--- src/rtl/ahb_timer_if.sv ---
// AHB-Lite slave-side bus bundle for the ahb_timer peripheral.
// The master modport drives address/control/write data; the slave
// modport returns read data and the ready response.
interface ahb_timer_if;
  logic        HSEL;
  logic        HREADY;
  logic [1:0]  HTRANS;
  logic        HWRITE;
  logic [2:0]  HSIZE;
  logic [31:0] HADDR;
  logic [31:0] HWDATA;
  logic [31:0] HRDATA;
  logic        HREADYOUT;

  modport master (
    output HSEL, HREADY, HTRANS, HWRITE, HSIZE, HADDR, HWDATA,
    input  HRDATA, HREADYOUT
  );

  modport slave (
    input  HSEL, HREADY, HTRANS, HWRITE, HSIZE, HADDR, HWDATA,
    output HRDATA, HREADYOUT
  );
endinterface

--- src/rtl/ahb_timer.sv ---
// ahb_timer: AHB-Lite 32-bit down-counter timer with reload,
// one-shot/periodic modes and a level interrupt (EXP & IRQEN).
// Optional feature macro: AHB_TIMER_PRESCALE_EN adds a 16-bit
// prescaler; without it the counter ticks every enabled cycle and
// PRESCALE reads as zero.
module ahb_timer #(
  parameter logic [31:0] RST_LOAD = 32'h0
) (
  input  logic        clk,
  input  logic        reset,
  ahb_timer_if.slave  bus,
  output logic        timer_irq
);

  localparam logic [2:0] IDX_CTRL   = 3'd0;
  localparam logic [2:0] IDX_LOAD   = 3'd1;
  localparam logic [2:0] IDX_VALUE  = 3'd2;
  localparam logic [2:0] IDX_STATUS = 3'd3;
  localparam logic [2:0] IDX_PRESC  = 3'd4;

  // Latched address phase
  logic       pend_valid_reg;
  logic       pend_write_reg;
  logic       pend_size_ok_reg;
  logic [2:0] pend_idx_reg;

  // Register state
  logic        en_reg;
  logic        periodic_reg;
  logic        irqen_reg;
  logic [31:0] load_reg;
  logic [31:0] value_reg;
  logic        exp_reg;

  logic        addr_ok;
  logic        wr_commit;
  logic        wr_ctrl;
  logic        wr_load;
  logic        wr_status;
  logic        tick;
  logic        expire;
  logic [31:0] prescale_rd;
  logic [31:0] rd_data;
  logic        unused_bus;

  // Address bits outside the register window and HTRANS[0] do not matter.
  assign unused_bus = ^{bus.HADDR[31:5], bus.HADDR[1:0], bus.HTRANS[0]};

  assign addr_ok = bus.HSEL & bus.HREADY & bus.HTRANS[1];

  // A write lands at the end of its data phase; the data phase ends when
  // HREADY is high (always the case for our own zero-wait response).
  assign wr_commit = pend_valid_reg & pend_write_reg & pend_size_ok_reg & bus.HREADY;
  assign wr_ctrl   = wr_commit && (pend_idx_reg == IDX_CTRL);
  assign wr_load   = wr_commit && (pend_idx_reg == IDX_LOAD);
  assign wr_status = wr_commit && (pend_idx_reg == IDX_STATUS);

  assign expire = tick && (value_reg == 32'd0);

  // Capture the address phase of each accepted transfer
  always_ff @(posedge clk) begin
    if (reset) begin
      pend_valid_reg   <= 1'b0;
      pend_write_reg   <= 1'b0;
      pend_size_ok_reg <= 1'b0;
      pend_idx_reg     <= 3'd0;
    end else if (bus.HREADY) begin
      pend_valid_reg   <= addr_ok;
      pend_write_reg   <= bus.HWRITE;
      pend_size_ok_reg <= (bus.HSIZE == 3'b010);
      pend_idx_reg     <= bus.HADDR[4:2];
    end
  end

`ifdef AHB_TIMER_PRESCALE_EN
  logic [15:0] presc_reg;
  logic [15:0] pcnt_reg;
  logic        wr_presc;
  logic        roll;

  assign wr_presc    = wr_commit && (pend_idx_reg == IDX_PRESC);
  assign roll        = (pcnt_reg == presc_reg);
  assign tick        = en_reg & roll;
  assign prescale_rd = {16'h0, presc_reg};

  // PRESCALE register
  always_ff @(posedge clk) begin
    if (reset) begin
      presc_reg <= 16'h0;
    end else if (wr_presc) begin
      presc_reg <= bus.HWDATA[15:0];
    end
  end

  // Prescaler counter: counts enabled cycles 0..PRESCALE, holds while disabled
  always_ff @(posedge clk) begin
    if (reset) begin
      pcnt_reg <= 16'h0;
    end else if (wr_presc) begin
      pcnt_reg <= 16'h0;
    end else if (en_reg) begin
      pcnt_reg <= roll ? 16'h0 : pcnt_reg + 16'd1;
    end
  end
`else
  assign tick        = en_reg;
  assign prescale_rd = 32'h0;
`endif

  // CTRL: a bus write overrides the one-shot auto-disable
  always_ff @(posedge clk) begin
    if (reset) begin
      en_reg       <= 1'b0;
      periodic_reg <= 1'b0;
      irqen_reg    <= 1'b0;
    end else if (wr_ctrl) begin
      en_reg       <= bus.HWDATA[0];
      periodic_reg <= bus.HWDATA[1];
      irqen_reg    <= bus.HWDATA[2];
    end else if (expire && !periodic_reg) begin
      en_reg       <= 1'b0;
    end
  end

  // LOAD register
  always_ff @(posedge clk) begin
    if (reset) begin
      load_reg <= RST_LOAD;
    end else if (wr_load) begin
      load_reg <= bus.HWDATA;
    end
  end

  // VALUE: a LOAD write wins over a simultaneous tick
  always_ff @(posedge clk) begin
    if (reset) begin
      value_reg <= RST_LOAD;
    end else if (wr_load) begin
      value_reg <= bus.HWDATA;
    end else if (tick) begin
      if (value_reg != 32'd0) begin
        value_reg <= value_reg - 32'd1;
      end else if (periodic_reg) begin
        value_reg <= load_reg;
      end
    end
  end

  // EXP flag: expiry wins over a simultaneous write-1-to-clear
  always_ff @(posedge clk) begin
    if (reset) begin
      exp_reg <= 1'b0;
    end else if (expire) begin
      exp_reg <= 1'b1;
    end else if (wr_status && bus.HWDATA[0]) begin
      exp_reg <= 1'b0;
    end
  end

  // Read mux, driven only during a read data phase
  always_comb begin
    rd_data = 32'h0;
    if (pend_valid_reg && !pend_write_reg) begin
      case (pend_idx_reg)
        IDX_CTRL:   rd_data = {29'h0, irqen_reg, periodic_reg, en_reg};
        IDX_LOAD:   rd_data = load_reg;
        IDX_VALUE:  rd_data = value_reg;
        IDX_STATUS: rd_data = {31'h0, exp_reg};
        IDX_PRESC:  rd_data = prescale_rd;
        default:    rd_data = 32'h0;
      endcase
    end
  end

  assign bus.HRDATA    = rd_data;
  assign bus.HREADYOUT = 1'b1;
  assign timer_irq     = exp_reg & irqen_reg;

endmodule

--- src/flat_wrapper.sv ---
// flat-port wrapper written by rule: the top's interface ports become plain ports
module ahb_timer_flat 
#(
  parameter logic [31:0] RST_LOAD = 32'h0
)
  (clk, reset, timer_irq, bus_HSEL, bus_HREADY, bus_HTRANS, bus_HWRITE, bus_HSIZE, bus_HADDR, bus_HWDATA, bus_HRDATA, bus_HREADYOUT);
  ahb_timer_if bus_i ();
  input  logic clk;
  input  logic reset;
  output logic timer_irq;
  input wire logic [$bits(bus_i.HSEL)-1:0] bus_HSEL;
  input wire logic [$bits(bus_i.HREADY)-1:0] bus_HREADY;
  input wire logic [$bits(bus_i.HTRANS)-1:0] bus_HTRANS;
  input wire logic [$bits(bus_i.HWRITE)-1:0] bus_HWRITE;
  input wire logic [$bits(bus_i.HSIZE)-1:0] bus_HSIZE;
  input wire logic [$bits(bus_i.HADDR)-1:0] bus_HADDR;
  input wire logic [$bits(bus_i.HWDATA)-1:0] bus_HWDATA;
  output wire logic [$bits(bus_i.HRDATA)-1:0] bus_HRDATA;
  output wire logic [$bits(bus_i.HREADYOUT)-1:0] bus_HREADYOUT;
  assign bus_i.HSEL = bus_HSEL;
  assign bus_i.HREADY = bus_HREADY;
  assign bus_i.HTRANS = bus_HTRANS;
  assign bus_i.HWRITE = bus_HWRITE;
  assign bus_i.HSIZE = bus_HSIZE;
  assign bus_i.HADDR = bus_HADDR;
  assign bus_i.HWDATA = bus_HWDATA;
  assign bus_HRDATA = bus_i.HRDATA;
  assign bus_HREADYOUT = bus_i.HREADYOUT;
  ahb_timer #(.RST_LOAD(RST_LOAD)) u_core (.clk(clk), .reset(reset), .bus(bus_i), .timer_irq(timer_irq));
endmodule
--- config.mk ---
export PLATFORM = ihp-sg13g2
export DESIGN_NAME = ahb_timer_flat
export DESIGN_NICKNAME = d
export VERILOG_FILES = /design/src/rtl/ahb_timer_if.sv /design/src/rtl/ahb_timer.sv /design/src/flat_wrapper.sv
export SDC_FILE = /design/constraint.sdc
export NUM_CORES = 1
export LEC_CHECK = 0
export BUFFER_PORTS_ARGS = -buffer_cell sg13g2_buf_2
export CAP_MARGIN = 20
export CORE_UTILIZATION = 40
export CTS_BUF_LIST = sg13g2_buf_2
export DETAILED_ROUTE_END_ITERATION = 7
export HOLD_SLACK_MARGIN = 0.05
export SLEW_MARGIN = 25
export SYNTH_ARGS = -nofsm -noshare
export SYNTH_HDL_FRONTEND = slang
export SYNTH_SLANG_ARGS = --single-unit
--- constraint.sdc ---
create_clock -name clk -period 1.3 [get_ports clk]
set_input_delay 0.13 -clock clk [delete_from_list [all_inputs] [get_ports clk]]
set_output_delay 0.13 -clock clk [all_outputs]
set_load 0.03 [all_outputs]
==> impl_metrics.tcl, run 1 <==
set metrics [dict create \
    cp-end-kind "primary output" \
    routedWlPerCell_microns 24.59 \
    std_cell_rows 39 \
    hold_path_class "input port to flip-flop" \
    grt_first_pass_wirelength_microns 38180 \
    critPathLaunch "u_core.pend_idx_reg[0]$_SDFFE_PP0P_" \
    wl_metal3_microns 10380 \
    drc 0 \
    clk_path_buf_depth 2 \
    cp_top_family "buffers and inverters" \
    crit_fanout 5 \
    tightest_slew_ps 269.8 \
    cts.clk_slew.worst_paths_ps 90 \
    setup_slack_ps -115.6 \
    fin_crit_ps 1416 \
    initial_core_util 0.4154 \
    metal2Wirelength_microns 12520 \
    die_y_microns 187.4 \
    final-hold-violation-count 0 \
    grt_overflow 0 \
    groute.usage.overall 0.09192 \
    fin_area_sq_um 12870 \
    ir_worst_vdd_mv 6.750 \
    r2r_start "u_core.value_reg[11]$_SDFFE_PP0P_" \
    place.gp.congestion 0.5048 \
    path_class "flip-flop to primary output" \
    rr_endpoint "u_core.value_reg[8]$_SDFFE_PP0P_" \
    synth_area_per_cell_sq_um 13.74 \
    drt-pass1-iter-count 5 \
    placed_area_sq_um 11040 \
    grt_max_degree 17 \
    drv_slew 0 \
    syn2layout_area_growth_pct 38.50 \
    fmax_ghz 0.7064 \
    p_per_area_nw_per_um2 327.2 \
    synth-seq-area-share 0.3903 \
    dp_hpwl_microns 18600 \
    clkLatencyLatePin_ps 360 \
    rsz0062_at_grt "yes" \
    portBuffers 76 \
    relSlewSlack 0.8924 \
    ant_nets 0 \
    vias 5934 \
    fill_cells 1270 \
    die_w_microns 187.4 \
    power_mw 4.210 \
    wl_metal4_microns 1418 \
    n_antenna_cell 0 \
    htree_levels 4 \
    path_depth 7 \
    slowest_stage "dfrbpq_2" \
    setup.worst_path.end "bus_HRDATA[29]" \
    violations "fanout limit, setup timing" \
    finalCritPeriodShare 1.089 \
    antenna_found_initial 0 \
    final_nets 1060 \
    rr_worst_depth 7 \
    reg2reg_slack_ps -60 \
    required_ps 1170 \
    ios 108 \
    worstSetupStartpointType "flip-flop" \
    synth_cell_type_count 34 \
    ys_warn_count 1 \
    skew_ps 25.79 \
    cts_tree "built" \
    cts_buffers 17 \
    setup_viol_count_final 41 \
    netlist_instances 676 \
    crit_chain "buf_2 > nor3_2 > buf_8 > buf_8 > a22oi_1 > nor2_1 > buf_2" \
    vias_per_cell 5.994 \
    cp_data_arrival_time_ps 1290 \
    n_tap_cell 0 \
    dieArea_sq_um 35120 \
    root_buffer "buf_2" \
    cap_viol_max_count 0 \
    grt_pass1_vias 5958 \
    drt-total-wl_microns 24340 \
    syn_area_sq_um 9290 \
    fp.coreArea_sq_um 22360 \
    post-place-ws_ps -163.0 \
    ys_ff_latch 74 \
    cp_num_buf_inv 4 \
    multi_input_area_sq_um 4893 \
    status "finished with violations" \
    fanout_violations 1 \
    regArea_sq_um 3645 \
    drt_iter0_drc 423 \
    max_stage_delay_ps 210 \
    clock-sinks 74 \
    p_leak_nw 671.5 \
    drive_gt1_frac 0.2162 \
]
-- worst register-to-register path, stage by stage (launching register included) --
cell and delay, ps:
dfrbpq_2 200, nor4_2 150, and4_2 220, buf_8 100, and4_2 240, buf_8 110, nor3_2 40, a221oi_1 150
-- cells in the mapped netlist (all sizes together) --
cell | number | area, sq um
nand2 | 89 | 645.9
buf | 77 | 771.1
dfrbpq | 74 | 3625
a21oi | 71 | 644.1
nor2 | 58 | 428.2
o21ai | 43 | 390.1
nand4 | 38 | 413.7
a22oi | 31 | 336.3
nand3 | 29 | 263.1
inv | 26 | 141.5
and2 | 22 | 199.6
nor3 | 20 | 196.0
nor4 | 16 | 196.0
nand2b | 15 | 136.1
a221oi | 11 | 159.7
a21o | 8 | 101.6
or3 | 7 | 88.91
nand3b | 6 | 76.20
or2 | 6 | 54.43
or4 | 6 | 87.09
and3 | 5 | 63.50
and4 | 4 | 58.06
mux2 | 4 | 72.58
nor2b | 4 | 36.29
xnor2 | 4 | 58.06
mux4 | 1 | 38.10
tiehi | 1 | 7.258
-- timing repair --
item / 4_1_cts / 5_1_grt
endpoints found under the setup margin: 71 / 92
endpoints found under the hold margin: 66 / 0
setup buffers: 22 / 10
pin swaps: 50 / 60
hold buffers: 40 / 0
gates resized for setup: 70 / 54
-- cell usage in the layout, fill, tap and decap left out, drive strengths merged, types with 8 or more instances in the layout --
| cell | n |
|---|---|
| a21o | 8 |
| dfrbpq | 74 |
| nand4 | 38 |
| nand3 | 29 |
| buf | 271 |
| inv | 32 |
| nand2b | 15 |
| nand2 | 89 |
| a21oi | 71 |
| and2 | 22 |
| o21ai | 43 |
| a221oi | 11 |
| nor4 | 16 |
| a22oi | 31 |
| nor3 | 20 |
| nor2 | 58 |
| dlygate4sd3 | 40 |
| tiehi | 75 |
-- through the flow --
step / instances / util / TNS (ps) / hold slack [ps]
after floorplan: 750 / - / 0 / 225.6
after global placement: 897 / 0.4932 / -961.5 / 292.8
after detailed placement: 899 / 0.4938 / -2186 / 307.4
after CTS: 984 / 0.5592 / -3844 / 65.15
after global routing: 990 / 0.5754 / -9759 / 53.30
final: 990 / 0.5754 / -2902 / 94.25
-- worst min-delay path by stage --
stage / to / cells past startpoint / slack [ps] / startpoint
detailed placement: u_core.load_reg[18]$_SDFFE_PP0P_ / 2 / 310 / u_core.load_reg[18]$_SDFFE_PP0P_
finish: u_core.pend_write_reg$_SDFFE_PP0P_ / 4 / 90 / bus_HREADY
floorplan: u_core.value_reg[29]$_SDFFE_PP0P_ / 2 / 230 / bus_HWDATA[29]
CTS: u_core.pend_idx_reg[0]$_SDFFE_PP0P_ / 4 / 70 / bus_HREADY
global placement: u_core.pend_size_ok_reg$_SDFFE_PP0P_ / 2 / 290 / u_core.pend_size_ok_reg$_SDFFE_PP0P_
global route: u_core.load_reg[20]$_SDFFE_PP0P_ / 4 / 50 / bus_HWDATA[20]
-- layer usage --
layer   vias to the layer above  track usage  part of all wire
Metal3                      245       0.1395              0.43
Metal5                        -            0           0.00090
Metal2                     2702       0.2361              0.51
Metal1                     2984            -                 -
Metal4                        3     0.003266             0.058
-- cell type report --
type	count	area share
clock buffer	17	0.01199
clock inverter	6	0.002538
inverter	26	0.01100
multi-input combinational	498	0.3803
sequential	74	0.2833
tie	75	0.04231
timing repair buffer	294	0.2685
-- power breakdown --
part | switching [mW] | total [mW] | internal [mW]
clock | 0.544 | 0.814 | 0.269
combinational | 0.154 | 0.330 | 0.176
sequential | 0.00409 | 3.07 | 3.06
total | 0.702 | 4.21 | 3.51
-- kinds of logic after synthesis --
family | after synthesis | share of synthesized area
muxes | 5 | 0.01192
and+or+nand+nor | 325 | 0.3168
DFF | 74 | 0.3903
AOI/OAI and AO/OA | 164 | 0.1757
buffers and inverters | 103 | 0.09825
other | 1 | 0.0007813
xor gates and xnor gates | 4 | 0.006251
Power figures use the tool's default switching activity.
==> inputs of run 2 (changes only) <==
--- a/config.mk
+++ b/config.mk
@@ -8,9 +8,11 @@
 export BUFFER_PORTS_ARGS = -buffer_cell sg13g2_buf_2
 export CAP_MARGIN = 20
 export CORE_UTILIZATION = 40
-export CTS_BUF_LIST = sg13g2_buf_2
+export CTS_BUF_LIST = sg13g2_buf_8
 export DETAILED_ROUTE_END_ITERATION = 7
+export GPL_TIMING_DRIVEN = 1
 export HOLD_SLACK_MARGIN = 0.05
+export SETUP_SLACK_MARGIN = 0.1
 export SLEW_MARGIN = 25
 export SYNTH_ARGS = -nofsm -noshare
 export SYNTH_HDL_FRONTEND = slang
==> impl_metrics.tcl, run 2 (synthesis gave the netlist of run 1 again) <==
set metrics [dict create \
    status "finished with violations" \
    violations "fanout limit, setup timing" \
    finalCritPeriodShare 1.102 \
    p_leak_nw 670.0 \
    cp-end-kind "flip-flop" \
    post-place-ws_ps -135.7 \
    std_cell_rows 39 \
    hold_path_depth 3 \
    final-hold-violation-count 0 \
    cp_data_arrival_time_ps 1490 \
    n_tap_cell 0 \
    path_class "flip-flop to flip-flop" \
    cts_buffers 17 \
    setup_slack_ps -132.1 \
    drv_slew 0 \
    syn2layout_area_growth_pct 42.27 \
    relSlewSlack 0.8901 \
    cts_tree "built" \
    routedWlPerCell_microns 25.32 \
    htree_levels 4 \
    slowest_stage "or4_1" \
    clock-sinks 74 \
    root_buffer "buf_8" \
    crit_chain "or4_1 > nor4_2 > buf_4 > and4_2 > buf_8 > nor3_2 > a221oi_1" \
    tightest_slew_ps 275.6 \
    tns_ps -978.2 \
    reg2reg_slack_ps -130 \
    n_antenna_cell 0 \
    die_w_microns 187.4 \
    layout_common_cells "buf_1 (106), buf_2 (93), nand2_1 (79), tiehi (75), dfrbpq_1 (68)" \
    drt-total-wl_microns 24610 \
    fp.coreArea_sq_um 22360 \
    cts.clk_slew.worst_paths_ps 30 \
    drc 0 \
    worstSetupStartpointType "flip-flop" \
    cap_viol_max_count 0 \
    max_stage_delay_ps 230 \
    skew_ps 11.30 \
    fanout_violations 1 \
    place.gp.congestion 0.4987 \
    clk_path_buf_depth 2 \
    drt_iter0_drc 446 \
    fin_crit_ps 1432 \
    ios 108 \
    final_common_cell "buf_1" \
    rsz0062_at_grt "yes" \
    hold_path_class "input port to flip-flop" \
    portBuffers 76 \
    final_nets 1042 \
    initial_core_util 0.4154 \
    grt_max_degree 17 \
    p_per_area_nw_per_um2 378.6 \
    die_y_microns 187.4 \
    grt_pass1_vias 5706 \
    vias_per_cell 6.042 \
    fmax_ghz 0.6983 \
    setup_viol_count_final 23 \
    groute.usage.overall 0.09046 \
    clkLatencyLatePin_ps 240 \
    ant_nets 0 \
    grt_overflow 0 \
    required_ps 1360 \
    rr_worst_depth 7 \
    antenna_found_initial 0 \
    crit_fanout 8 \
    vias 5873 \
    drt-pass1-iter-count 7 \
    grt_first_pass_wirelength_microns 37200 \
    dieArea_sq_um 35120 \
    fin_util 0.5910 \
    ir_worst_vdd_mv 6.382 \
    drive_gt1_frac 0.2490 \
    dp_hpwl_microns 18640 \
]
run 2: cell count changes in the layout (fill, tap and decap cells not counted), sizes merged:
cell / previous run / this run
buf: 271 / 286
dlygate4sd3: 40 / 7
run 2: worst paths after layout:
path                                      from                                 to
min                             bus_HWDATA[29]  u_core.value_reg[29]$_SDFFE_PP0P_
min reg2reg   u_core.load_reg[25]$_SDFFE_PP0P_   u_core.load_reg[25]$_SDFFE_PP0P_
max          u_core.value_reg[15]$_SDFFE_PP0P_  u_core.value_reg[12]$_SDFFE_PP0P_
max reg2reg  u_core.value_reg[15]$_SDFFE_PP0P_  u_core.value_reg[12]$_SDFFE_PP0P_
run 2: layout make-up:
class / instances / area, sq um
Fill cell: 1229 / 9145
Multi-Input combinational cell: 498 / 4970
Clock buffer: 17 / 401.0
Tie cell: 75 / 544.3
Sequential cell: 74 / 3636
Inverter: 26 / 141.5
Clock inverter: 6 / 32.66
Timing Repair Buffer: 276 / 3491
run 2: metal layers:
metal	global-route usage	routed length (microns)	up-vias
Metal1	-	-	2961
Metal4	0	1381	9
Metal2	0.2271	12560	2637
Metal3	0.1437	10630	266
Metal5	0	37	-
run 2: repair_timing:
item / 4_1_cts / 5_1_grt
resized for setup: 76 / 91
hold endpoints to repair: 0 / 7
hold buffers: 0 / 7
pin swaps: 30 / 41
setup buffers: 26 / 19
endpoints found under the setup margin: 87 / 92
run 2: report_power, final:
group | switching [mW] | total, mW | internal, mW
registers | 0.00368 | 3.10 | 3.09
logic | 0.153 | 0.286 | 0.133
clock network | 0.656 | 1.62 | 0.965
total | 0.813 | 5.00 | 4.19
run 2: through the flow:
| step | total power [mW] | cell area [sq um] | instances | hold slack [ps] |
|---|---|---|---|---|
| 3_5_place_dp | 3.330 | 11100 | 897 | 305.2 |
| 2_1_floorplan | 3.223 | 9888 | 750 | 225.6 |
| 5_1_grt | 5.149 | 13220 | 972 | 52.13 |
| 3_3_place_gp | 3.327 | 11100 | 897 | 295.2 |
| 4_1_cts | 5.001 | 12260 | 946 | 51.00 |
| 6_report | 5.004 | 13220 | 972 | 75.16 |
run 2: critical path: cells and delay by family (launching register included):
family	cells	cell delay [ps]
DFF	1	180
buffers and inverters	2	250
and+or+nand+nor	4	570
AOI/OAI and AO/OA	1	230
==> inputs of run 3 (changes only) <==
--- a/config.mk
+++ b/config.mk
@@ -10,8 +10,9 @@
 export CORE_UTILIZATION = 40
 export CTS_BUF_LIST = sg13g2_buf_8
 export DETAILED_ROUTE_END_ITERATION = 7
-export GPL_TIMING_DRIVEN = 1
+export GPL_TIMING_DRIVEN = 0
 export HOLD_SLACK_MARGIN = 0.05
+export REMOVE_ABC_BUFFERS = 1
 export SETUP_SLACK_MARGIN = 0.1
 export SLEW_MARGIN = 25
 export SYNTH_ARGS = -nofsm -noshare
==> impl_metrics.tcl, run 3 (synthesis gave the netlist of run 1 again) <==
set metrics [dict create \
    status "finished with violations" \
    violations "fanout limit, setup timing" \
    r2r_start "u_core.value_reg[1]$_SDFFE_PP0P_" \
    vias_per_cell 6.565 \
    drv_slew 0 \
    setup_slack_ps -501.0 \
    fmax_ghz 0.5553 \
    cts.clk_slew.worst_paths_ps 30 \
    rr_worst_depth 19 \
    clk_path_buf_depth 2 \
    worstSetupStartpointType "flip-flop" \
    skew_ps 10.98 \
    layout_common_cells "buf_2 (94), buf_1 (88), tiehi (75), buf_8 (69), dfrbpq_1 (61)" \
    post-place-ws_ps -1036 \
    cts_buffers 17 \
    fill_cells 1087 \
    min_to "u_core.pend_write_reg$_SDFFE_PP0P_" \
    setup_viol_count_final 73 \
    clock-sinks 74 \
    regArea_sq_um 3649 \
    fanout_violations 1 \
    cp-end-kind "flip-flop" \
    ant_nets 0 \
    die_w_microns 187.4 \
    swShare 0.1732 \
    place.gp.congestion 0.5063 \
    path_class "flip-flop to flip-flop" \
    syn2layout_area_growth_pct 55.82 \
    drive_gt1_frac 0.3316 \
    fin_crit_ps 1801 \
    required_ps 1400 \
    final_nets 1050 \
    multi_input_area_sq_um 5173 \
    p_leak_nw 640.6 \
    dp_hpwl_microns 19290 \
    finalCritPeriodShare 1.385 \
    power.switching_uw 889.5 \
    antenna_found_initial 0 \
    rsz0062_at_grt "yes" \
    vias 6434 \
    relSlewSlack 0.8728 \
    ir_worst_vdd_mv 13.90 \
    rr_endpoint "u_core.value_reg[3]$_SDFFE_PP0P_" \
    p_comb_frac 0.073 \
    n_antenna_cell 0 \
    std_cell_rows 39 \
    clkPwrFrac 0.324 \
    dieArea_sq_um 35120 \
    final-hold-violation-count 0 \
    drt-total-wl_microns 30310 \
    clkLatencyLatePin_ps 240 \
    final_common_cell "buf_2" \
    grt_max_degree 17 \
    drt-pass1-iter-count 4 \
    p_per_area_nw_per_um2 354.8 \
    grt_pass1_vias 6000 \
    grt_first_pass_wirelength_microns 42640 \
    initial_core_util 0.4154 \
    grt_overflow 0 \
    min_from "bus_HWRITE" \
    routedWlPerCell_microns 30.93 \
    p_seq_frac 0.603 \
    n_tap_cell 0 \
    cap_viol_max_count 0 \
    tns_ps -12620 \
    p_int_mw 4.246 \
    die_y_microns 187.4 \
    cts_tree "built" \
    reg2reg_slack_ps -500 \
    tightest_slew_ps 319.0 \
    crit_fanout 2 \
    groute.usage.overall 0.1057 \
    root_buffer "buf_8" \
    fp.coreArea_sq_um 22360 \
    drc 0 \
    hold_path_depth 3 \
    ios 108 \
    hold_path_class "input port to flip-flop" \
    drt_iter0_drc 508 \
    portBuffers 76 \
    htree_levels 4 \
    cp_data_arrival_time_ps 1910 \
]
## run 3: power groups by stage
stage	clock network [mW]	registers, mW	logic (mW)
final	1.67	3.10	0.373
after global routing	1.77	3.10	0.395
after CTS	1.66	3.10	0.312
after detailed placement	0	3.12	0.206
after global placement	0	3.13	0.170
after floorplan	0	3.13	0.0709
## run 3: layout make-up
type / instances / share of cell area
tie cells: 75 / 0.03760
repair buffers: 284 / 0.3129
flip-flops and latches: 74 / 0.2521
multi-input cells: 498 / 0.3574
clock inverters: 6 / 0.002256
inverters: 26 / 0.01015
clock buffers: 17 / 0.02770
## run 3: critical path: stages, from the launching register on
cell and delay [ps]:
dfrbpq_2 200, nor3_2 110, buf_1 90, buf_1 70
buf_1 60, buf_1 60, buf_1 70, buf_1 70
buf_1 60, buf_1 70, buf_1 90, buf_1 70
buf_1 70, buf_1 60, buf_1 60, buf_2 80
xnor2_1 130, nor2_2 80, a21oi_2 90, a21oi_2 70
## run 3: repair_timing
item | in CTS | in global routing
endpoints found under the hold margin | 0 | 3
setup buffers | 78 | 32
pin swaps | 84 | 53
cloned | 0 | 0
endpoints found under the setup margin | 100 | 100
resized for setup | 235 | 161
hold buffers | 0 | 3
## run 3: layer usage
layer   part of all wire  GRT usage  up-vias  wire (microns)
Metal3              0.40     0.1533      480           12010
Metal5           0.00046          0        -              14
Metal1                 -          -     2982               -
Metal2              0.49     0.2730     2968           15000
Metal4              0.11    0.01131        4            3287
## run 3: worst max path at each step
stage,start,to,slack (ps),depth (start not counted)
2_1_floorplan,u_core.pend_valid_reg$_SDFFE_PP0P_,u_core.value_reg[20]$_SDFFE_PP0P_,-1520,5
3_3_place_gp,bus_HREADY,u_core.value_reg[20]$_SDFFE_PP0P_,-3490,6
3_5_place_dp,u_core.value_reg[0]$_SDFFE_PP0P_,u_core.value_reg[20]$_SDFFE_PP0P_,-1040,10
4_1_cts,u_core.value_reg[1]$_SDFFE_PP0P_,u_core.value_reg[3]$_SDFFE_PP0P_,-270,19
5_1_grt,u_core.value_reg[1]$_SDFFE_PP0P_,u_core.value_reg[3]$_SDFFE_PP0P_,-610,19
6_report,u_core.value_reg[1]$_SDFFE_PP0P_,u_core.value_reg[3]$_SDFFE_PP0P_,-500,19
## run 3: stage by stage
step | power [mW] | util | hold WS, ps | instance area (sq um) | std cells
2_1_floorplan | 3.197 | - | 182.7 | 9056 | 673
5_1_grt | 5.260 | 0.6474 | 53.83 | 14480 | 980
6_report | 5.136 | 0.6474 | 74.04 | 14480 | 980
3_3_place_gp | 3.299 | 0.4358 | 291.3 | 9745 | 749
3_5_place_dp | 3.329 | 0.4667 | 304.6 | 10430 | 844
4_1_cts | 5.069 | 0.5824 | 59.95 | 13020 | 945
